File: config.mk
export PLATFORM = asap7
export DESIGN_NAME = simmem_wdata_tracker
export DESIGN_NICKNAME = d
export VERILOG_FILES = /design/src/rtl/simmem_wdata_tracker.sv
export SDC_FILE = /design/constraint.sdc
export NUM_CORES = 1
export LEC_CHECK = 0
export BUFFER_PORTS_ARGS = -buffer_cell BUFx2_ASAP7_75t_R
export CAP_MARGIN = 30
export CORE_MARGIN = 2.5
export CORE_UTILIZATION = 55
export CORNER = BC
export DETAILED_ROUTE_END_ITERATION = 8
export GPL_ROUTABILITY_DRIVEN = 0
export GPL_TIMING_DRIVEN = 0
export PLACE_DENSITY = 0.75
export SLEW_MARGIN = 20
export SYNTH_ARGS = -nofsm -noshare
export SYNTH_HDL_FRONTEND = slang
export SYNTH_SLANG_ARGS = --single-unit
File: constraint.sdc
# times in ps, capacitances in fF
create_clock -name clk_i -period 870 [get_ports clk_i]
set_input_delay 174 -clock clk_i [delete_from_list [all_inputs] [get_ports clk_i]]
set_output_delay 174 -clock clk_i [all_outputs]
set_load 1 [all_outputs]
File: src/rtl/simmem_wdata_tracker.sv
`default_nettype none
// ============================================================================
// Module      : simmem_wdata_tracker
// Description : Matches snooped write data beats to write address requests.
//               Early beats are counted, and pending addresses are queued.
// Revision    : 1.0 - initial release
// ============================================================================
module simmem_wdata_tracker #(
    parameter int IidW          = 6,
    parameter int BurstLenW     = 8,
    parameter int AddrDepth     = 8,
    parameter int MaxEarlyBeats = 64
) (
    input  logic                                 clk_i,
    input  logic                                 rst_ni,
    input  logic                                 waddr_valid_i,
    output logic                                 waddr_ready_o,
    input  logic [IidW-1:0]                      waddr_iid_i,
    input  logic [BurstLenW-1:0]                 waddr_burst_len_i,
    input  logic                                 core_waddr_ready_i,
    output logic [BurstLenW-1:0]                 waddr_immediate_cnt_o,
    input  logic                                 wdata_valid_i,
    output logic                                 wdata_ready_o,
    output logic                                 beat_valid_o,
    output logic [IidW-1:0]                      beat_iid_o,
    output logic                                 burst_done_valid_o,
    output logic [IidW-1:0]                      burst_done_iid_o,
    output logic [$clog2(MaxEarlyBeats+1)-1:0]   early_cnt_o,
    output logic [$clog2(AddrDepth+1)-1:0]       pending_cnt_o
);

    localparam int PtrW = $clog2(AddrDepth);
    localparam int CntW = $clog2(AddrDepth + 1);
    localparam int EW   = $clog2(MaxEarlyBeats + 1);
    localparam int CmpW = (EW > BurstLenW) ? EW : BurstLenW;

    localparam logic [CntW-1:0]      c_depth     = CntW'(AddrDepth);
    localparam logic [EW-1:0]        c_max_early = EW'(MaxEarlyBeats);
    localparam logic [PtrW-1:0]      c_last_ptr  = PtrW'(AddrDepth - 1);
    localparam logic [BurstLenW-1:0] c_one_beat  = BurstLenW'(1);

    logic [IidW-1:0]      r_iid_mem [AddrDepth];
    logic [BurstLenW-1:0] r_rem_mem [AddrDepth];
    logic [PtrW-1:0]      r_rd_ptr;
    logic [PtrW-1:0]      r_wr_ptr;
    logic [CntW-1:0]      r_count;
    logic [EW-1:0]        r_early;

    logic                 w_wa;
    logic                 w_wd;
    logic                 w_nonempty;
    logic                 w_len_zero;
    logic [IidW-1:0]      w_head_iid;
    logic [BurstLenW-1:0] w_head_rem;
    logic [EW-1:0]        w_avail;
    logic [CmpW-1:0]      w_avail_ext;
    logic [CmpW-1:0]      w_len_ext;
    logic                 w_covers;
    logic                 w_push;
    logic [BurstLenW-1:0] w_push_rem;
    logic                 w_pop;
    logic                 w_head_dec;
    logic [EW-1:0]        w_early_nxt;

    function automatic logic [PtrW-1:0] ptr_inc(input logic [PtrW-1:0] p);
        return (p == c_last_ptr) ? '0 : p + PtrW'(1);
    endfunction

    // Ready depends only on registered state so no combinational loop
    // through the requester is possible.
    assign waddr_ready_o = core_waddr_ready_i & (r_count < c_depth);
    assign wdata_ready_o = (r_count != '0) | (r_early < c_max_early);

    assign w_wa        = waddr_valid_i & waddr_ready_o;
    assign w_wd        = wdata_valid_i & wdata_ready_o;
    assign w_nonempty  = (r_count != '0);
    assign w_len_zero  = (waddr_burst_len_i == '0);
    assign w_head_iid  = r_iid_mem[r_rd_ptr];
    assign w_head_rem  = r_rem_mem[r_rd_ptr];
    assign w_avail     = r_early + EW'(w_wd);
    assign w_avail_ext = CmpW'(w_avail);
    assign w_len_ext   = CmpW'(waddr_burst_len_i);
    assign w_covers    = (w_avail_ext >= w_len_ext);

    assign early_cnt_o   = r_early;
    assign pending_cnt_o = r_count;

    always_comb begin
        w_push                = 1'b0;
        w_push_rem            = waddr_burst_len_i;
        w_pop                 = 1'b0;
        w_head_dec            = 1'b0;
        w_early_nxt           = r_early;
        beat_valid_o          = 1'b0;
        beat_iid_o            = '0;
        burst_done_valid_o    = 1'b0;
        burst_done_iid_o      = '0;
        waddr_immediate_cnt_o = '0;

        if (w_nonempty) begin
            if (w_wd) begin
                beat_valid_o = 1'b1;
                beat_iid_o   = w_head_iid;
                if (w_head_rem == c_one_beat) begin
                    w_pop              = 1'b1;
                    burst_done_valid_o = 1'b1;
                    burst_done_iid_o   = w_head_iid;
                end else begin
                    w_head_dec = 1'b1;
                end
            end
            if (w_wa && !w_len_zero) begin
                w_push = 1'b1;
            end
        end else begin
            w_early_nxt = w_avail;
            if (w_wa && !w_len_zero) begin
                if (w_covers) begin
                    waddr_immediate_cnt_o = waddr_burst_len_i;
                    burst_done_valid_o    = 1'b1;
                    burst_done_iid_o      = waddr_iid_i;
                    w_early_nxt           = EW'(w_avail_ext - w_len_ext);
                end else begin
                    waddr_immediate_cnt_o = BurstLenW'(w_avail_ext);
                    w_push                = 1'b1;
                    w_push_rem            = BurstLenW'(w_len_ext - w_avail_ext);
                    w_early_nxt           = '0;
                end
            end
        end
    end

    always_ff @(posedge clk_i or negedge rst_ni) begin
        if (!rst_ni) begin
            r_rd_ptr <= '0;
            r_wr_ptr <= '0;
            r_count  <= '0;
            r_early  <= '0;
        end else begin
            if (w_pop) begin
                r_rd_ptr <= ptr_inc(r_rd_ptr);
            end
            if (w_push) begin
                r_wr_ptr <= ptr_inc(r_wr_ptr);
            end
            r_count <= r_count + CntW'(w_push) - CntW'(w_pop);
            r_early <= w_early_nxt;
        end
    end

    // Storage needs no reset: entries are only read while counted as valid.
    always_ff @(posedge clk_i) begin
        if (w_push) begin
            r_iid_mem[r_wr_ptr] <= waddr_iid_i;
            r_rem_mem[r_wr_ptr] <= w_push_rem;
        end
        if (w_head_dec) begin
            r_rem_mem[r_rd_ptr] <= w_head_rem - c_one_beat;
        end
    end

    a_len_nonzero: assert property (@(posedge clk_i) disable iff (!rst_ni)
        w_wa |-> !w_len_zero);

endmodule
`default_nettype wire

==> results of run 1 <==
==> sequential cells by signal, indices dropped and copies added (netlist names) <==
| name | count |
|---|---|
| r_rd_ptr | 3 |
| r_wr_ptr | 3 |
| r_rem_mem | 64 |
| pending_cnt_o | 4 |
| early_cnt_o | 7 |
| r_iid_mem | 48 |
==> metrics by stage <==
step / hold slack (ps) / total power (uW) / std cells
after floorplan: 35.17 / 309.8 / 1116
after global placement: 35.90 / 322.9 / 1273
after detailed placement: 36.48 / 323.3 / 1273
after CTS: 36.70 / 563.0 / 1305
after global routing: 37.52 / 574.5 / 1305
final: 36.90 / 563.9 / 1305
==> synth_stat cells (7+ instances only) <==
library cell  number  share of area
OA31x2            11          0.018
AOI221x1          16          0.024
AOI21x1           21          0.018
AND3x1            91          0.059
OR4x1             14          0.011
AND2x2            51          0.033
AND4x1             9         0.0069
AO32x1             7         0.0061
BUFx2             74          0.040
AO21x1           103          0.067
DFFHQNx1         112           0.24
DFFASRHQNx1       17          0.048
NOR2x1            15         0.0098
OA211x2          100          0.087
XNOR2x2           30          0.036
NAND2x1          155           0.10
BUFx3             12         0.0078
INVx1            108          0.035
XOR2x2            15          0.018
OR2x2             13         0.0085
OA21x2             9         0.0069
AO221x1           12          0.013
MAJx2             10         0.0098
OR3x1             40          0.026
==> cells by family after synthesis <==
group	synth area share
buf+inv	0.08977
compound gates	0.2784
other cells	0.0006537
flops	0.2922
simple gates	0.2692
xor+xnor	0.05393
fa+ha+maj	0.01591
==> power groups by stage <==
stage	Combinational [uW]	Clock (uW)	Sequential (uW)
5_1_grt	95.5	254	225
6_report	92.2	247	225
2_1_floorplan	78.2	0	232
3_3_place_gp	90.8	0	232
3_5_place_dp	91.3	0	232
4_1_cts	91.6	246	225
==> final timing paths <==
path	start	endpoint	slack (ps)	cells after the start
max	wdata_valid_i	waddr_immediate_cnt_o[6]	162	17
max in group asynchronous	rst_ni	r_rd_ptr[2]	733	1
min reg2reg	r_iid_mem[1][2]	r_iid_mem[1][2]	37	1
min in group asynchronous	rst_ni	pending_cnt_o[1]	117	1
max reg2reg	pending_cnt_o[3]	r_rem_mem[5][7]	409	17
min	r_iid_mem[1][2]	r_iid_mem[1][2]	37	1
==> routing by layer <==
layer | track usage | up-vias | share of wire | wire (microns)
M7 | 0 | - | 0 | 0
M6 | 0 | 0 | 0 | 0
M5 | 0.01335 | 2 | 0.018 | 62
M4 | 0.03428 | 69 | 0.14 | 490
M3 | 0.1893 | 854 | 0.49 | 1655
M2 | 0.2109 | 5746 | 0.35 | 1191
M1 | - | 3964 | - | -
==> critical path: cells and delay by family <==
family | cells | cell delay, ps
buffers and inverters | 7 | 130
AO/OA/AOI/OAI | 4 | 104
AND/OR/NAND/NOR | 4 | 62
XOR/XNOR | 1 | 36
adder cells (fa/ha/maj) | 1 | 20
==> layout make-up <==
class	count	area, sq um
Timing Repair Buffer	43	3.135
Multi-Input combinational cell	768	82.62
Tie cell	18	0.7873
Clock inverter	13	1.662
Tap cell	114	3.324
Clock buffer	19	3.878
Inverter	109	4.782
Sequential cell	129	39.10
Fill cell	1253	92.82
Buffer	92	7.232
==> results.md, run 1 <==
* Placed Instance Area at 141.0 sq um
* Worst path arrival time at 534 ps
* Crit-path max FO at 10
* PortBufs at 43
* Final instance area at 146.5 sq um
* DRC Markers at 0
* Clock Power Share at 0.437
* Routed Antenna Nets at 0
* First-pass GRT wire length at 5092 microns
* Distinct cells, synth at 47
* Clk Latency, worst-skew pair at 64 ps
* Number of buffers created by CTS at 17
* WL final at 3400 microns
* Worst path cell trace: BUFx2, INVx1, AOI211x1, XNOR2x2, INVx1, FAx1, INVx1, NAND2x1, OA211x2, OAI21x1, OR2x2, BUFx6f, NAND2x1, BUFx2, AO21x1, AND2x2, BUFx2
* Post-Syn Area at 133.8 sq um
* H-tree depth at 4
* Cells after synthesis at 1100
* Inserted Diodes at 0
* Pre-CTS setup slack at 165.6 ps
* Worst path max stage delay at 36 ps
* Clock buffer depth at 2
* Dpl hpwl at 2541 microns
* Area grow syn2layout at 9.489%
* Fraction of layout cells with a size suffix above 1 at 0.3535
* Total gr overflow at 0
* # resized after CTS at 0
* TritonCTS clock tree: done
* Clock Tree Root: BUFx4
* Slowest cell on crit path: XNOR2x2
* RSZ-0062 raised after global routing: no
* Setup WS post-layout at 162.0 ps
* DRT iter0 DRCs at 344
* Slew Viols, Final at 0
* Starting Density at 0.5592
* Number of synthesized register bits at 129
* Yosys warning count at 1
* Sequential share of power at 0.399
* CP Capture Type: primary output
* Max Cap Viol at 0
* Gr usage total at 0.09270
* Clk_skew at 5.340 ps
* Worst EP required at 696 ps
* Clk sink count at 129
* Critical path class: in -> out
* Leakage at 0.1046 uW
* Die height at 20.60 microns
* Combinational power share at 0.164
* CP startpoint kind: input pin
* Core Region at 239.3 sq um
* Sw frac at 0.2961
* PD cells at 3848 nW/um^2
* Max IR drop VDD at 2.030 mV
* Wire per inst at 2.605 microns
* Via density at 8.149
* Hold WC Path Type: reg -> reg
* Setup repair bufs after CTS at 0
* Int Power at 396.8 uW
* Hold buffers post-CTS at 0
* Vias at 10640
* Status: completed
* # IOs at 54
* Setup total negative slack at 0 ps
* Largest net degree at the start of global routing at 18
* Register area share after synthesis at 0.2922
* NetSw at 167.0 uW
* Fmax at 1.412 GHz
* Cell Rows at 57
* Final Util at 0.6122
* Slew HR at 0.7953
* Synthesized area per cell at 0.1217 sq um
* Die width at 20.60 microns
* Commonest cells after routing, fill and taps aside: NAND2x1, BUFx2, DFFHQNx1, INVx1, AO21x1
* Final Net Count at 1201
* Clock transition at path regs at 12 ps
* Main synth FF type: DFFHQNx1
* Period minus WS final at 708.0 ps
* Final worst-path cycle share at 0.8138
* Final hold violation count at 0
* Die Area at 424.3 sq um
* 1st-pass router iterations at 5
* Commonest non-fill, non-tap cell in the layout: NAND2x1
* Setup Viol. Count Final at 0
* Ys async rst share at 0.1318
* Worst slew pin tran at 65.51 ps
* Vias in the first global route at 9213
Note: power is estimated with default switching activity, not from simulation.
==> run 2, diff against run 1 <==
--- a/config.mk
+++ b/config.mk
@@ -5,6 +5,7 @@
 export SDC_FILE = /design/constraint.sdc
 export NUM_CORES = 1
 export LEC_CHECK = 0
+export ABC_AREA = 1
 export BUFFER_PORTS_ARGS = -buffer_cell BUFx2_ASAP7_75t_R
 export CAP_MARGIN = 30
 export CORE_MARGIN = 2.5
@@ -13,7 +14,7 @@
 export DETAILED_ROUTE_END_ITERATION = 8
 export GPL_ROUTABILITY_DRIVEN = 0
 export GPL_TIMING_DRIVEN = 0
-export PLACE_DENSITY = 0.75
+export PLACE_DENSITY = 0.78
 export SLEW_MARGIN = 20
 export SYNTH_ARGS = -nofsm -noshare
 export SYNTH_HDL_FRONTEND = slang
==> constraint.sdc (replaced) <==
# times in ps, capacitances in fF
create_clock -name clk_i -period 619 [get_ports clk_i]
set_input_delay 123.8 -clock clk_i [delete_from_list [all_inputs] [get_ports clk_i]]
set_output_delay 123.8 -clock clk_i [all_outputs]
set_load 1 [all_outputs]
==> run 2 against run 1 <==
Cell area decreased by 0.58%; routed wire length is 9.8% lower; sequential cell count is the same; non-clock buffer count decreased by 43; critical endpoint is now burst_done_iid_o[1]; power grew to 4.3 times the previous value; setup slack got worse by 140 ps; synthesized cell count up 1.5%; via count fell by 7.9%; global-route usage down 0.33 points.
==> results.md, run 2 <==
* Status: completed
* Distinct cells, synth at 36 (-23%)
* Max IR drop VDD at 6.188 mV (+200%)
* Setup repair bufs after CTS at 0 (unchanged)
* # IOs at 54 (unchanged)
* Dpl hpwl at 2329 microns (-8.4%)
* Die height at 20.41 microns (-0.93%)
* Final Util at 0.6283 (+0.01606)
* Main synth FF type: DFFHQNx1
* Hold buffers post-CTS at 0 (unchanged)
* Slew HR at 0.7234 (-0.07192)
* Register area share after synthesis at 0.2995 (+0.007342)
* Commonest cells after routing, fill and taps aside: NAND2x1, INVx1, NOR2x1, DFFHQNx1, OAI21x1
* Vias in the first global route at 8719 (-5.4%)
* Combinational family with the most area after synthesis: compound AO/OA/AOI/OAI gates
* Number of buffers created by CTS at 17 (unchanged)
* Clock Tree Root: BUFx4
* Register-to-register setup slack at 155 ps (-254 ps)
* Worst EP required at 495 ps (-201 ps)
* Max Cap Viol at 0 (unchanged)
* Yosys warning count at 1 (unchanged)
* Clk Latency, worst-skew pair at 65 ps (about the same)
* Layout fillers at 1247 (-0.48%)
* CP Capture Type: primary output
* Vias at 9794 (-7.9%)
* Top cell type's share of synthesized area at 0.2502 (+0.006132)
* Setup total negative slack at 0 ps (unchanged)
* Ys async rst share at 0.1318 (unchanged)
* Worst r2r path cells at 18 (+1)
* RR Startpoint: pending_cnt_o[1]
* Crit path to: burst_done_iid_o[1]
* Starting Density at 0.5630 (+0.003851)
* Via density at 7.381 (-9.4%)
* Wire per inst at 2.312 microns (-11%)
* Top post-synthesis cells by count: NAND2x1, INVx1, NOR2x1
* Clock transition at path regs at 16 ps (+4 ps)
* Clk_skew at 5.349 ps (+0.008720 ps)
* Die width at 20.41 microns (-0.93%)
* 1st-pass router iterations at 4 (-1)
* Placed cell count at 1294 (+1.6%)
* Simple-Gate Fraction of Synth Area at 0.2757 (+0.006541)
* Overall Power at 2417 uW (+330%)
* CP startpoint kind: flip-flop
* Final hold violation count at 0 (unchanged)
* Sum of routed wire segments on M2 at 1072 microns (-10%)
* DRT iter0 DRCs at 278 (-19%)
* Area of the multi-input gates at 79.97 sq um (-3.2%)
* Commonest non-fill, non-tap cell in the layout: NAND2x1
* Worst path arrival time at 469 ps (-65 ps)
* PD cells at 16590 nW/um^2 (+330%)
* WL M4 at 387 microns (-21%)
* Clk sink count at 129 (unchanged)
* Top cells by area, synth: DFFHQNx1, NAND2x1, OAI21x1
* Largest Register: r_rem_mem
* Period minus WS final at 592.8 ps
* Area grow syn2layout at 11.59%
* Final std cells w/o fill at 1327 (+1.7%)
* Setup Viol. Count Final at 0 (unchanged)
* PortBufs at 49 (+14%)
* First-pass GRT wire length at 4668 microns (-8.3%)
* Cells after synthesis at 1117 (+1.5%)
* Fraction of layout cells with a size suffix above 1 at 0.1959 (-0.1576)
* Final Net Count at 1225 (+2.0%)
* Critical path class: reg -> out
* Most common cell in the netlist: NAND2x1
* Largest register FFs at 64 (unchanged)
* Worst slew pin tran at 88.52 ps (+23.01 ps)
* Total gr overflow at 0 (unchanged)
* TritonCTS clock tree: done
* Slew Viols, Final at 0 (unchanged)
* WL final at 3068 microns (-9.8%)
* Inserted Diodes at 0 (unchanged)
* RSZ-0062 raised after global routing: no
* Cell Rows at 56 (-1.8%)
* # resized after CTS at 0 (unchanged)
* Clock buffer depth at 2 (unchanged)
* Compound-Gate Fraction of Synth Area at 0.2964 (+0.01805)
* Core Region at 231.9 sq um (-3.1%)
* Synthesized area per cell at 0.1169 sq um (-3.9%)
* Gr usage total at 0.08944 (-0.003257)
* DRC Markers at 0 (unchanged)
* H-tree depth at 4 (unchanged)
* XOR/XNOR Fraction of Synth Area at 0.03317 (-0.02076)
* Routed Antenna Nets at 0 (unchanged)
* Hold WC Path Type: reg -> reg
* Fmax at 1.687 GHz
* Flip-flop and latch area at 39.10 sq um (unchanged)
* Die Area at 416.4 sq um (-1.9%)
* Crit Reg-Reg Endpoint: r_rem_mem[2][5]
* Adder-cell share of the synthesized area at 0.007259 (-0.008647)
* Hold WS at 34.39 ps (-2.512 ps)
* Leakage at 0.08651 uW (-17%)
* Largest net degree at the start of global routing at 18 (unchanged)
* Crit-path max FO at 10 (unchanged)
* Setup crit start: pending_cnt_o[1]
* Final worst-path cycle share at 0.9578
* Number of synthesized register bits at 129 (unchanged)
* Post-Syn Area at 130.5 sq um (-2.5%)
* Area leader, netlist: DFFHQNx1
* M3 WL at 1515 microns (-8.5%)
run 2: stage by stage:
step | cell area [sq um] | setup slack (ps)
3_3_place_gp | 138.1 | 38.23
5_1_grt | 145.7 | 5.314
4_1_cts | 145.6 | 18.15
2_1_floorplan | 131.2 | 98.13
6_report | 145.7 | 26.15
3_5_place_dp | 138.1 | 35.72
run 2: worst min path at each step:
stage                          from  cells after the start         endpoint
finish              r_iid_mem[1][2]                      1  r_iid_mem[1][2]
global route        r_iid_mem[0][2]                      1  r_iid_mem[0][2]
CTS                 r_iid_mem[1][2]                      1  r_iid_mem[1][2]
detailed placement  r_iid_mem[1][2]                      1  r_iid_mem[1][2]
global placement    r_iid_mem[0][5]                      1  r_iid_mem[0][5]
floorplan           r_iid_mem[0][5]                      1  r_iid_mem[0][5]
run 2: layout make-up:
type                    count  share of cell area
repair buffers             50             0.02512
tie cells                  18            0.005404
multi-input cells         766              0.5489
well taps                 112             0.02242
clock buffers              18             0.02612
flip-flops and latches    129              0.2684
plain buffers              42             0.02392
inverters                 178             0.05424
clock inverters            14             0.02542
run 2: power breakdown:
group	switching [uW]	internal [uW]	total, uW	leakage [uW]
logic	815	538	1350	0.0617
registers	85.9	590	676	0.0194
clock network	186	201	388	0.00547
run 2: per-layer routing:
layer / global-route usage / up-vias
M3: 0.1829 / 631
M4: 0.03413 / 69
M6: 0 / 2
M5: 0.02016 / 2
M1: - / 3752
M2: 0.1962 / 5338
M7: 0 / -
run 2: critical path, stage by stage, from the launching register on:
cell and delay, ps:
DFFASRHQNx1 55, NAND2x2 18, NOR2x2 21, AOI21x1 25, NAND2x1 22, XOR2x2 36
INVx1 16, FAx1 17, INVx1 19, NAND3x1 12, AOI21x1 15, AOI21x1 18
OAI21x1 27, NOR2x1 25, BUFx2 30, AO32x1 29, BUFx2 16
run 2: logic make-up after synthesis:
logic type | count (synthesis)
xor gates and xnor gates | 27
and+or+nand+nor | 389
other | 2
DFF | 129
buffers and inverters | 220
AOI/OAI and AO/OA | 345
adders and majority gates | 5
==> run 3, diff against run 2 <==
--- a/config.mk
+++ b/config.mk
@@ -14,6 +14,7 @@
 export DETAILED_ROUTE_END_ITERATION = 8
 export GPL_ROUTABILITY_DRIVEN = 0
 export GPL_TIMING_DRIVEN = 0
+export MAX_ROUTING_LAYER = M5
 export PLACE_DENSITY = 0.78
 export SLEW_MARGIN = 20
 export SYNTH_ARGS = -nofsm -noshare
==> run 3 against run 2 <==
Setup slack worse by 2.1 ps; combinational power hardly changed; routed wire length hardly changed; sequential cell count stayed put; critical path type unchanged.
==> results.md, run 3 (synthesized netlist as in run 2, its figures left out) <==
* WL M4 at 370 microns (-4.4%)
* Placed Instance Area at 138.1 sq um (unchanged)
* CP Capture Type: primary output
* Cell Rows at 56 (unchanged)
* Core Region at 231.9 sq um (unchanged)
* Pre-CTS setup slack at 35.60 ps (-0.1204 ps)
* Clock Power Share at 0.160 (about the same)
* Die width at 20.41 microns (unchanged)
* Leakage at 0.08651 uW (unchanged)
* Largest net degree at the start of global routing at 18 (unchanged)
* DRC Markers at 0 (unchanged)
* TritonCTS clock tree: done
* Clock transition at path regs at 16 ps (about the same)
* Slew Viols, Final at 0 (unchanged)
* Via density at 7.351 (-0.40%)
* Max IR drop VDD at 6.261 mV (+1.2%)
* Slew HR at 0.7327 (+0.009318)
* PD cells at 16610 nW/um^2 (+0.11%)
* NetSw at 1090 uW (+0.22%)
* Area grow syn2layout at 11.59% (unchanged)
* # resized after CTS at 0 (unchanged)
* Clk sink count at 129 (unchanged)
* Largest register FFs at 64 (unchanged)
* Final Net Count at 1225 (unchanged)
* Setup Viol. Count Final at 0 (unchanged)
* Dpl hpwl at 2329 microns (unchanged)
* Sw frac at 0.4505 (+0.0005126)
* Vias in the first global route at 8679 (-0.46%)
* Max Cap Viol at 0 (unchanged)
* Wire per inst at 2.310 microns (about the same)
* Vias at 9755 (-0.40%)
* Sequential share of power at 0.280 (about the same)
* H-tree depth at 4 (unchanged)
* WL final at 3066 microns (about the same)
* Commonest cells after routing, fill and taps aside: NAND2x1, INVx1, NOR2x1, DFFHQNx1, OAI21x1
* Layout fillers at 1247 (unchanged)
* M3 WL at 1528 microns (+0.86%)
* # IOs at 54 (unchanged)
* Commonest non-fill, non-tap cell in the layout: NAND2x1
* DRT iter0 DRCs at 264 (-5.0%)
* Starting Density at 0.5630 (unchanged)
* Combinational power share at 0.560 (about the same)
* Worst path arrival time at 471 ps (+2 ps)
* Gr usage total at 0.1163 (+0.02688)
* Clk_skew at 6.260 ps (+0.9112 ps)
* Die Area at 416.4 sq um (unchanged)
* Clock buffer depth at 2 (unchanged)
* Sum of routed wire segments on M2 at 1084 microns (+1.1%)
* Final Util at 0.6283 (unchanged)
* First-pass GRT wire length at 4676 microns (+0.17%)
* Die height at 20.41 microns (unchanged)
* Period minus WS final at 595.0 ps (+2.106 ps)
* Worst slew pin tran at 85.54 ps (-2.982 ps)
* Critical path class: reg -> out
* Setup WS post-layout at 24.04 ps (-2.106 ps)
* Total gr overflow at 0 (unchanged)
* Clk Latency, worst-skew pair at 66 ps (about the same)
* Hold WC Path Type: reg -> reg
* Clock Tree Root: BUFx4
* Int Power at 1329 uW (about the same)
* Fraction of layout cells with a size suffix above 1 at 0.1959 (unchanged)
* Inserted Diodes at 0 (unchanged)
* Final worst-path cycle share at 0.9612 (+0.003403)
* Largest Register: r_rem_mem
* RSZ-0062 raised after global routing: no
* PortBufs at 49 (unchanged)
* CP startpoint kind: flip-flop
* Final instance area at 145.7 sq um (unchanged)
* Final hold violation count at 0 (unchanged)
* Number of buffers created by CTS at 17 (unchanged)
* Fmax at 1.681 GHz (-0.35%)
* Setup total negative slack at 0 ps (unchanged)
* Worst EP required at 495 ps (about the same)
* Routed Antenna Nets at 0 (unchanged)
* 1st-pass router iterations at 4 (unchanged)
* Crit-path max FO at 10 (unchanged)
* Status: completed
* Hold buffers post-CTS at 0 (unchanged)
[run 3: cell counts in the layout (fill, tap and decap cells not counted)]
Identical to the previous run, type by type.
[run 3: what timing repair did]
action                                 4_1_cts  5_1_grt
setup buffers                                0        1
endpoints found under the hold margin        0        0
setup endpoints to repair                    0        2
[run 3: area by class of cell]
cell class / instances / area (sq um) / share of cell area
plain buffers: 42 / 3.485 / 0.02392
clock inverters: 14 / 3.703 / 0.02542
well taps: 112 / 3.266 / 0.02242
repair buffers: 50 / 3.660 / 0.02512
clock buffers: 18 / 3.805 / 0.02612
flip-flops and latches: 129 / 39.10 / 0.2684
tie cells: 18 / 0.7873 / 0.005404
inverters: 178 / 7.902 / 0.05424
multi-input cells: 766 / 79.97 / 0.5489
[run 3: through the flow]
stage	total power, uW	instances	hold slack, ps
2_1_floorplan	1839	1133	33.39
3_3_place_gp	2012	1294	34.15
3_5_place_dp	2022	1294	34.47
4_1_cts	2409	1326	34.77
5_1_grt	2487	1327	35.34
6_report	2419	1327	34.66
[run 3: layer usage]
layer	share of wire	track usage	up-vias
M7	0	-	-
M6	0	-	0
M5	0.027	0.01929	0
M4	0.12	0.03027	59
M3	0.50	0.1838	634
M2	0.35	0.1985	5310
M1	-	-	3752
[run 3: power groups by stage]
stage / logic [uW] / clock network, uW / registers (uW)
floorplan: 1160 / 0 / 679
detailed placement: 1340 / 0 / 687
global placement: 1330 / 0 / 686
finish: 1350 / 388 / 677
CTS: 1340 / 388 / 677
global route: 1400 / 401 / 683
[run 3: worst max-delay path: stages, from the launching register on]
cell         delay, ps
DFFASRHQNx1         55
NAND2x2             18
NOR2x2              21
AOI21x1             25
NAND2x1             22
XOR2x2              36
INVx1               16
FAx1                17
INVx1               19
NAND3x1             12
AOI21x1             15
AOI21x1             18
OAI21x1             27
NOR2x1              25
BUFx2               30
AO32x1              29
BUFx2               15
[run 3: worst paths after layout]
| path | to | start | slack [ps] | cells after the start |
|---|---|---|---|---|
| hold reg to reg | r_iid_mem[1][2] | r_iid_mem[1][2] | 35 | 1 |
| min in group asynchronous | early_cnt_o[5] | rst_ni | 63 | 1 |
| setup reg to reg | r_rem_mem[1][3] | pending_cnt_o[1] | 152 | 18 |
| hold / removal | r_iid_mem[1][2] | r_iid_mem[1][2] | 35 | 1 |
| max in group asynchronous | r_rd_ptr[0] | rst_ni | 537 | 1 |
| setup / recovery | burst_done_iid_o[1] | pending_cnt_o[1] | 24 | 16 |
